`config.mk`:
```
export PLATFORM = ihp-sg13g2
export DESIGN_NAME = fft_tf_sequencer
export DESIGN_NICKNAME = d
export VERILOG_FILES = /design/src/rtl/fft_tf_sequencer.sv
export SDC_FILE = /design/constraint.sdc
export NUM_CORES = 1
export LEC_CHECK = 0
export BUFFER_PORTS_ARGS = -buffer_cell sg13g2_buf_2
export CORE_UTILIZATION = 40
export DETAILED_ROUTE_END_ITERATION = 16
export PLACE_DENSITY_LB_ADDON = 0.1
export SLEW_MARGIN = 10
export SYNTH_ARGS = -nofsm -noshare
export SYNTH_HDL_FRONTEND = slang
export SYNTH_SLANG_ARGS = --single-unit
```
`constraint.sdc`:
```
create_clock -name clk_fft -period 3.5 [get_ports clk_fft]
set_clock_uncertainty 0.05 [all_clocks]
set_input_delay 0.175 -clock clk_fft [delete_from_list [all_inputs] [get_ports clk_fft]]
set_output_delay 0.175 -clock clk_fft [all_outputs]
set_load 0.02 [all_outputs]
```
`src/rtl/fft_tf_sequencer.sv`:
```
// Twiddle-factor address sequencer for one FFT pass: emits quarter-wave ROM address and quadrant flags per point.
// Define TF_SEQ_BITREV_EN to walk the points in bit-reversed order (count still reports the natural index).
module fft_tf_sequencer #(
  parameter int log2_transform_length = 15,
  parameter int transform_length      = 32768
) (
  input  logic                             clk_fft,
  input  logic                             reset,
  input  logic                             start,
  input  logic [3:0]                       stage,
  input  logic                             advance,
  output logic                             busy,
  output logic                             done,
  output logic                             tf_valid,
  output logic [log2_transform_length-1:0] count,
  output logic [log2_transform_length-3:0] rom_add,
  output logic                             quadrant_2_3,
  output logic                             quadrant_3_4,
  output logic                             tf_sp
);

  localparam int L = log2_transform_length;
  localparam logic [L-1:0] last_j = L'(transform_length - 1);

  typedef enum logic [1:0] {
    IDLE = 2'd0,
    RUN  = 2'd1,
    FIN  = 2'd2
  } state_t;

  state_t       state_q, state_d;
  logic [L-1:0] j_q, j_d;
  logic [3:0]   s_q, s_d;
  logic         busy_q, busy_d;
  logic         done_q, done_d;
  logic         tf_valid_q, tf_valid_d;
  logic [L-1:0] count_q, count_d;
  logic [L-3:0] rom_add_q, rom_add_d;
  logic         quadrant_2_3_q, quadrant_2_3_d;
  logic         quadrant_3_4_q, quadrant_3_4_d;
  logic         tf_sp_q, tf_sp_d;

  logic [L-1:0] j_perm;
  logic [L-1:0] exponent;
  logic         adv_ok;

  always_comb begin
`ifdef TF_SEQ_BITREV_EN
    j_perm = '0;
    for (int i = 0; i < L; i++) begin
      j_perm[i] = j_q[L-1-i];
    end
`else
    j_perm = j_q;
`endif
    // Shifting by the stage and truncating to L bits is the "modulo N" of the exponent.
    exponent = j_perm << s_q;
  end

  always_comb begin
    state_d        = state_q;
    j_d            = j_q;
    s_d            = s_q;
    tf_valid_d     = 1'b0;
    count_d        = count_q;
    rom_add_d      = rom_add_q;
    quadrant_2_3_d = quadrant_2_3_q;
    quadrant_3_4_d = quadrant_3_4_q;
    tf_sp_d        = tf_sp_q;
    adv_ok         = (state_q == RUN) && advance;

    case (state_q)
      IDLE: begin
        if (start) begin
          state_d = RUN;
          j_d     = '0;
          s_d     = ({28'd0, stage} > 32'(L - 1)) ? 4'(L - 1) : stage;
        end
      end
      RUN: begin
        if (advance) begin
          if (j_q == last_j) begin
            state_d = FIN;
          end else begin
            j_d = j_q + L'(1);
          end
        end
      end
      FIN:     state_d = IDLE;
      default: state_d = IDLE;
    endcase

    if (adv_ok) begin
      tf_valid_d     = 1'b1;
      count_d        = j_q;
      rom_add_d      = exponent[L-3:0];
      quadrant_2_3_d = exponent[L-1] ^ exponent[L-2];
      quadrant_3_4_d = exponent[L-1];
      tf_sp_d        = (exponent[L-3:0] == '0);
    end

    busy_d = (state_d != IDLE);
    done_d = (state_d == FIN);
  end

  always_ff @(posedge clk_fft) begin
    if (reset) begin
      state_q        <= IDLE;
      j_q            <= '0;
      s_q            <= '0;
      busy_q         <= 1'b0;
      done_q         <= 1'b0;
      tf_valid_q     <= 1'b0;
      count_q        <= '0;
      rom_add_q      <= '0;
      quadrant_2_3_q <= 1'b0;
      quadrant_3_4_q <= 1'b0;
      tf_sp_q        <= 1'b0;
    end else begin
      state_q        <= state_d;
      j_q            <= j_d;
      s_q            <= s_d;
      busy_q         <= busy_d;
      done_q         <= done_d;
      tf_valid_q     <= tf_valid_d;
      count_q        <= count_d;
      rom_add_q      <= rom_add_d;
      quadrant_2_3_q <= quadrant_2_3_d;
      quadrant_3_4_q <= quadrant_3_4_d;
      tf_sp_q        <= tf_sp_d;
    end
  end

  assign busy         = busy_q;
  assign done         = done_q;
  assign tf_valid     = tf_valid_q;
  assign count        = count_q;
  assign rom_add      = rom_add_q;
  assign quadrant_2_3 = quadrant_2_3_q;
  assign quadrant_3_4 = quadrant_3_4_q;
  assign tf_sp        = tf_sp_q;

endmodule

```
==> flow_results.org, run 1 <==
** Yosys
- The most used flip-flop cell after synthesis is dfrbpq_1.
- Cell count after synthesis :: between 300 and 400
- After synthesis, the largest family of logic cells by area is simple AND/OR/NAND/NOR gates.
- Cell taking the most area after synthesis :: dfrbpq_1
- Cell area after technology mapping :: around 6000 sq um
- Of the total synthesized cell area, the portion taken by AND, OR, NAND and NOR gates is 0.2213.
- The portion of synthesized area spent on multiplexers is 0.1215.
- For this run, the number of Yosys warnings is 1.
- Average instance area after synthesis :: ~16 sq um
- Of the post-synthesis cell area, the dominant cell type holds 0.4506.
- After synthesis the netlist holds a flip-flop and latch count of 54.
- Sequential-to-total area share from yosys stat :: 0.4506
- Counting distinct cell types in the post-synthesis netlist gives 33.
- Fraction of the mapped netlist area in compound gates :: 0.1384
- Yosys attributes the largest share of cell area to dfrbpq_1, mux4_1, a21oi_1, nand2_1, nor2_1.
- Of the total synthesized cell area, the portion taken by XOR and XNOR cells is 0.004945.

** Placed design
- The number of placed instances, taps included, is roughly 470.
- Once detailed placement completed, the half-perimeter wirelength came to ~9.1 mm.
- Post-placement setup slack :: around 1.7 ns
- At the end of routability-driven placement, the weighted congestion stood at roughly 0.47.
- Number of input and output port buffers inserted :: between 40 and 50

** Clock tree
- Library cell used as clock root buffer :: buf_4
- Setup Fix Bufs, Post-CTS :: 0
- Sinks on Clock Net :: 54
- In this run the deepest clock path goes through 2 buffers.
- The number of clock buffers added by TritonCTS is 9.
- Clock transition at the registers of the reported paths :: roughly 0.05 ns
- Post-CTS repair changed the size of 0 cells.
- Clock tree from TritonCTS :: done
- CTS HTree Levels :: 3
- After clock tree synthesis, the flow added hold-fix buffers numbering 0.
- Worst skew pair latency :: about 0.23 ns

** Floorplanning
- Initial core utilization :: 0.4159
- Total core area :: 14,120 sq um
- Die width :: approximately 160 microns
- The die is between 150 and 200 microns tall.
- 42 I/O pins were placed.
- The flow inserted 0 tap cells.
- Row count :: 31
- The floorplan step defined a die boundary enclosing between 20,000 and 25,000 sq um.

** Worst setup path
- WP data required :: between 3 and 4 ns
- Across all register-to-register paths, the minimum setup slack is 1.73 ns.
- The startpoint identified for the worst register-to-register timing path is j_perm[1].
- The endpoint identified for the worst register-to-register timing path is j_perm[11].
- At the worst endpoint, the arrival time is 1.82 ns.
- Endpoint class of the critical path :: register
- The worst setup path is of the reg2reg kind.
- The cell family contributing the most delay on the critical path is simple AND/OR/NAND/NOR gates.
- The slowest stage of the critical path is the nor4_2 cell.
- Logic depth of the worst setup path including buffers :: 8
- Traced cell by cell, the critical path runs through nand4_1, nor4_2, buf_1, a21oi_2, nor2_2, buf_1, o21ai_1, a21oi_1.
- CP most frequent cell :: buf_1
- Largest incremental delay on the critical path :: approximately 0.30 ns
- For the worst flop-to-flop path, the logic depth is 8.
- Sum of buffers and inverters on the critical path :: 2
- In this run the worst setup path terminates at j_perm[11].
- In this run the worst setup path begins at j_perm[1].
- The worst setup path is launched from a register.
- Maximum fanout along the worst path :: 8

** Detailed routing
- The routed layout has 2,820 vias.
- After detailed routing, the number of remaining DRC violations is 0.
- Summed over all nets, wire length on Metal3 after detailed routing comes to between 5 and 6 mm.
- Wire length on Metal4 :: 422 microns
- First-pass detailed-route iteration total :: 4
- Via-to-Cell Ratio :: about 5.9
- Top routing layer in use :: Metal5
- Sum of routed wire segments on Metal2 :: 5.679 mm
- The detail route stage leaves a number of antenna-violating nets equal to 0.
- Routed wire length :: roughly 11 mm
- Routed wire per std cell :: 23.65 microns
- The first routing iteration left roughly 180 violations.

** Final layout
- The finished layout holds approximately 480 standard cells, fillers aside.
- Fillcell total :: approximately 890
- Ratio of cells with drive above 1 in the final layout :: 0.1130
- The area growth from synthesis to layout is 15.17%.
- Number of antenna repair diodes :: 0
- The net count of the finished layout is roughly 490.

** Global route
- The first global-routing pass estimated 18.37 mm of wire.
- GRT Residual Overflow :: 0
- Total GRT Usage :: 0.06588
- Entering global routing, the biggest net connects 9 pins.
- The initial antenna violation count came to 0.
- The number of global-route vias before repair came to between 2,000 and 3,000.

** Timing
- Hold violation total from the final report :: 0
- Final period util :: 0.5054
- For the finished layout, the period the worst path requires is roughly 1.8 ns.
- At the pin with the least slew margin, the transition time is slightly below 0.3 ns.
- The max-slew violation count is 0.
- Number of max-fanout violations in the final report :: 0
- Top achievable clock speed :: roughly 570 MHz
- Setup violations remaining at the end of the flow were counted as 0.
- Setup_tns :: 0 ns
- Setup repair after global routing missed its margin :: no
- In this run the tightest slew margin relative to its limit is 0.8825.
- Setup slack on the critical path of the routed design comes to between 1.5 and 2 ns.

** Outcome
- Status :: finished, final reports clean

** Power and ir drop
- VDD IR max :: ~2400 uV
- Total power divided by cell area :: roughly 170 nW/um^2
- Power comes to 1.165 mW.
- Standby leakage power :: about 470 nW

** Run
- The tool flagged a number of max-cap violations equal to 0.

** Min path
- The min-delay analysis places its worst path in the category in2reg.
==> power breakdown <==
| group | total [mW] | internal [mW] | switching (mW) |
|---|---|---|---|
| combinational | 0.0920 | 0.0386 | 0.0533 |
| clock | 0.227 | 0.0966 | 0.130 |
| sequential | 0.847 | 0.841 | 0.00536 |
| total | 1.17 | 0.976 | 0.188 |
==> synthesized netlist by cell type, types with 3 or more instances <==
library cell,count
inv_1,15
or2_1,3
and3_1,4
nor2b_1,9
nand2_1,54
and2_1,12
nor2_1,33
a21oi_1,47
nand3_1,7
nand4_1,8
o21ai_1,21
buf_1,28
nor3_1,10
dfrbpq_1,54
mux4_1,13
mux2_1,12
nand2b_1,3
a22oi_1,13
==> logic make-up after synthesis <==
group                  count (synthesis)
AND/OR/NAND/NOR                      153
AO/OA/AOI/OAI                         85
flip-flops                            54
buffers and inverters                 48
multiplexers                          25
XOR/XNOR                               2
other                                  1
==> state kept, by name, indices dropped and copies added, names as in the netlist, 2 cells and up <==
register	flops
state_q	2
s_q	4
count	15
j_perm	15
rom_add	13
==> layout make-up <==
type | instances | area, sq um | share of cell area
multi-input cells | 265 | 2854 | 0.4221
flip-flops and latches | 54 | 2645 | 0.3912
repair buffers | 79 | 647.7 | 0.09579
tie cells | 54 | 391.9 | 0.05796
clock buffers | 9 | 130.6 | 0.01932
inverters | 15 | 81.65 | 0.01207
clock inverters | 2 | 10.89 | 0.001610
==> through the flow <==
step,cell area (sq um),hold WS (ns),util
after CTS,6762,0.04524,0.4790
after global routing,6762,0.03479,0.4790
after floorplan,6256,0.1962,-
after global placement,6621,0.2364,0.4690
after detailed placement,6621,0.2387,0.4690
final,6762,0.05637,0.4790
==> how the worst min path moves through the flow <==
stage                     depth (start not counted)          end        start
final                                             2   state_q[0]      advance
after detailed placement                          2        tf_sp        tf_sp
after global routing                              3       s_q[2]     stage[2]
after CTS                                         2   state_q[0]      advance
after floorplan                                   1     tf_valid        reset
after global placement                            2  rom_add[12]  rom_add[12]
==> layout by cell type, fill, tap and decap left out, types with 3 or more instances in the layout <==
master,synthesis,layout
nor2_1,33,33
inv_1,15,17
buf_2,2,41
nand2_1,54,54
nor2b_1,9,9
a22oi_1,13,13
or2_1,3,3
buf_4,1,9
mux2_1,12,12
and3_1,4,4
nand4_1,8,8
tiehi,1,54
a21oi_1,47,47
nand2b_1,3,3
o21ai_1,21,21
mux4_1,13,13
and2_1,12,12
nand3_1,7,7
nor3_1,10,10
buf_1,28,38
dfrbpq_1,54,54
==> layer usage <==
layer	vias up	global-route usage
Metal1	1493	-
Metal2	1277	0.1601
Metal3	48	0.1088
Metal4	2	0
Metal5	-	0
==> worst register-to-register path: stages, from the launching register on <==
cell and delay (ns):
dfrbpq_1 0.25, nand4_1 0.26, nor4_2 0.30, buf_1 0.20, a21oi_2 0.11, nor2_2 0.07
buf_1 0.20, o21ai_1 0.11, a21oi_1 0.09
Power figures use the tool's default switching activity.
==> run 2, diff against run 1 <==
--- a/config.mk
+++ b/config.mk
@@ -5,6 +5,7 @@
 export SDC_FILE = /design/constraint.sdc
 export NUM_CORES = 1
 export LEC_CHECK = 0
+export ABC_AREA = 1
 export BUFFER_PORTS_ARGS = -buffer_cell sg13g2_buf_2
 export CORE_UTILIZATION = 40
 export DETAILED_ROUTE_END_ITERATION = 16
==> constraint.sdc (replaced) <==
create_clock -name clk_fft -period 1.8 [get_ports clk_fft]
set_clock_uncertainty 0.05 [all_clocks]
set_input_delay 0.09 -clock clk_fft [delete_from_list [all_inputs] [get_ports clk_fft]]
set_output_delay 0.09 -clock clk_fft [all_outputs]
set_load 0.02 [all_outputs]
==> run 2 against run 1 <==
Against the previous run: via count rose by 0.74%; flip-flop and latch count did not move; synthesized cell count rose by 7.6%; critical path depth rose by 5; sequential power rose by 100%; largest cell class is now sequential cells; sequential share of layout area barely moved; final cell count rose by 12%.
==> flow_results.org, run 2 <==
** Outcome
- The flow ran to the end, and the final reports show no timing, DRC or antenna violations.

** Power and ir drop
- Power comes to 2.543 mW.
- Total power divided by cell area :: between 300 and 400 nW/um^2
- For this design the static power due to leakage is 425.1 nW.
- Across the VDD grid, the largest voltage drop is 5467 uV.

** Worst setup path
- CP delay by family, top :: simple AND/OR/NAND/NOR gates
- For flop-to-flop paths, the worst setup slack is approximately 0.097 ns.
- On the worst path, the slowest cell contributes a delay of approximately 0.21 ns.
- Startpoint of the most critical register-to-register path :: j_perm[0]
- On the critical path, the stage with the largest delay is an instance of dfrbpq_2.
- Type of the worst setup path :: reg2reg
- Along the worst path, the maximum fanout reaches 5.
- CP most frequent cell :: nand2_2
- For the worst setup path, the data arrival time is between 1.5 and 2 ns.
- The critical path goes through nand2_2, nor3_2, nand4_1, nor3_2, nand3_1, nor3_2, nand3_1, nand2_2, nand2_2, buf_8, nand2_2, nand2_2, nor2_2.
- STA classifies the critical path startpoint as a register.
- The number of buffers and inverters on the critical path is 1.
- Tracing the worst setup path back leads to its startpoint at j_perm[0].
- Data on the critical path is required at its endpoint by between 1.5 and 2 ns.
- The worst setup path is captured at a register.

** Clock tree
- Sinks on Clock Net :: between 50 and 60
- Counting the buffers created by CTS gives 9.
- The clock reaches the later pin of the worst-skew pair after ~0.24 ns.
- Clock transition at the registers of the reported paths :: ~0.060 ns
- Clock tree from TritonCTS :: done
- CTS built an H-tree with a depth of 3.
- Clock tree buffer depth :: 2
- Library cell used as clock root buffer :: buf_4

** Yosys
- For this run, the leading register cell type out of synthesis is dfrbpq_1.
- Synthesis produced a netlist whose cell count is approximately 400.
- Sorting the synthesized cells by area gives the leading types as dfrbpq_1, o21ai_1, nand2_1, a21oi_1, nand3_1.
- Portion of synthesized cell area occupied by the leading cell type :: 0.4776
- Yosys instantiated no cell more often than o21ai_1.
- Register bit count reported by yosys :: 54
- Count of distinct cell types in the synthesized netlist :: 23
- Synth top cells by count :: o21ai_1, nand2_1, dfrbpq_1, a21oi_1, inv_1
- Summed over all instances, the cell type with the most area after synthesis is dfrbpq_1.
- Synth Warn # :: 1
- For this run, the register share of the synthesized area comes to 0.4776.
- Dividing the synthesized area by the synthesized cell count gives 13.99 sq um.
- The synthesized netlist occupies a cell area of approximately 5500 sq um.

** Placed design
- Before CTS, the worst setup slack after placement is between 0.1 and 0.15 ns.
- Placed wire-length estimate :: around 8.5 mm
- Routability congestion estimate :: around 0.51
- Number of input and output port buffers inserted :: 41

** Detailed routing
- Routed wire length :: 10.76 mm
- For this run, design rule violations remaining after detail routing come to 0.
- The routed layout has approximately 2,800 vias.
- Count of routing violations after the opening detailed-route iteration :: between 90 and 100
- Routed wire per std cell :: between 20 and 25 microns
- Once detail routing completed, the nets flagged for antenna violations numbered 0.
- For this run, the detailed router's first-pass iteration total came to 4.
- Via-to-Cell Ratio :: ~5.3

** Floorplanning
- Row count :: 30
- The die is roughly 150 microns wide.
- The region available for standard cell placement spans 13,280 sq um.
- Initial core utilization :: 0.4171
- Pin placement for this block handled 42 I/O pins.
- Measured along the y axis, the die boundary spans ~150 microns.
- Tap insertion was completed with 0 tapcells.
- The floorplan step defined a die boundary enclosing 23,310 sq um.

** Timing
- Top achievable clock speed :: a little under 600 MHz
- Final period util :: 0.9462
- Final max-slew violation count :: 0
- Number of max-fanout violations in the final report :: 0
- Setup_tns :: 0 ns
- Hold violation total from the final report :: 0
- Final setup violation count :: 0
- Across all setup checks in the final design, the least slack found is between 0.09 and 0.1 ns.
- Relative slew slack :: 0.9187
- Setup repair after global routing missed its margin :: yes
- At the pin with the least slew margin, the transition time is 0.2039 ns.
- Final worst path period need :: approximately 1.7 ns

** Final layout
- The area growth from synthesis to layout is 22.47%.
- 0 antenna diodes ended up in the layout.
- Fin util :: 0.5108
- Nets :: approximately 540
- The library cell used most frequently in the layout, excluding fill and tap cells, is o21ai_1.
- In the final layout, the share of cells above drive strength 1 is 0.1857.
- Leading cell types in the layout, fill and taps excluded :: o21ai_1, nand2_1, tiehi

** Global route
- For this run, the total global-route usage over all layers was measured as 0.06477.
- The initial antenna violation count came to 0.
- Entering global routing, the biggest net connects 9 pins.
- Global-route wire length before repair :: about 17 mm
- GRT Residual Overflow :: 0
- Vias in the first global route :: slightly below 3,000

** Min path
- The worst hold path begins at start.
- The path class of the tightest hold or removal check is in2reg.

** Run
- Number of max-capacitance violations reported :: 0
-- run 2: cell type report --
type | instances | area (sq um)
tie | 54 | 391.9
multi-input combinational | 286 | 2542
clock inverter | 2 | 10.89
sequential | 54 | 2653
clock buffer | 9 | 130.6
inverter | 32 | 177.8
fill | 823 | 6497
timing repair buffer | 96 | 878.2
-- run 2: timing repair --
item | CTS | global route
setup buffers | 0 | 7
endpoints found under the setup margin | 0 | 16
endpoints found under the hold margin | 6 | 0
hold buffers | 5 | 0
resized for setup | 0 | 16
-- run 2: worst register-to-register path: stages, from the launching register on --
cell and delay, ns:
dfrbpq_2 0.21, nand2_2 0.07, nor3_2 0.11, nand4_1 0.16, nor3_2 0.16, nand3_1 0.15, nor3_2 0.13, nand3_1 0.13
nand2_2 0.06, nand2_2 0.11, buf_8 0.12, nand2_2 0.03, nand2_2 0.05, nor2_2 0.05
-- run 2: path summary, 6_finish.rpt --
| kind | depth (start not counted) | to |
|---|---|---|
| min reg2reg | 2 | count[13] |
| min | 3 | busy |
| max | 13 | j_perm[7] |
| max reg2reg | 13 | j_perm[7] |
-- run 2: report_power, final --
part | switching (mW) | internal [mW]
logic | 0.225 | 0.136
clock network | 0.269 | 0.188
registers | 0.0279 | 1.70
total | 0.521 | 2.02
-- run 2: per-stage QoR --
| stage | instances | area [sq um] | hold WS [ns] |
|---|---|---|---|
| after floorplan | 449 | 5924 | 0.1394 |
| after detailed placement | 511 | 6456 | 0.2109 |
| after global routing | 533 | 6784 | 0.02129 |
| after global placement | 511 | 6456 | 0.2055 |
| final | 533 | 6784 | 0.02287 |
| after CTS | 527 | 6679 | 0.01196 |
-- run 2: logic make-up (layout without fill, tap and decap cells) --
group,count (synthesis),count (layout),share of synthesized area
other,1,54,0.001310
muxes,1,1,0.003275
xor gates and xnor gates,1,1,0.002620
DFF,54,54,0.4776
and+or+nand+nor,169,169,0.2617
AOI/OAI and AO/OA,115,115,0.1890
buffers and inverters,55,139,0.06453
-- run 2: per-layer routing --
| layer | share of wire | up-vias | wire [microns] | GRT usage |
|---|---|---|---|---|
| Metal5 | 0 | - | 0 | 0 |
| Metal4 | 0.018 | 0 | 192 | 0 |
| Metal3 | 0.45 | 30 | 4863 | 0.1066 |
| Metal2 | 0.53 | 1238 | 5704 | 0.1586 |
| Metal1 | - | 1573 | - | - |
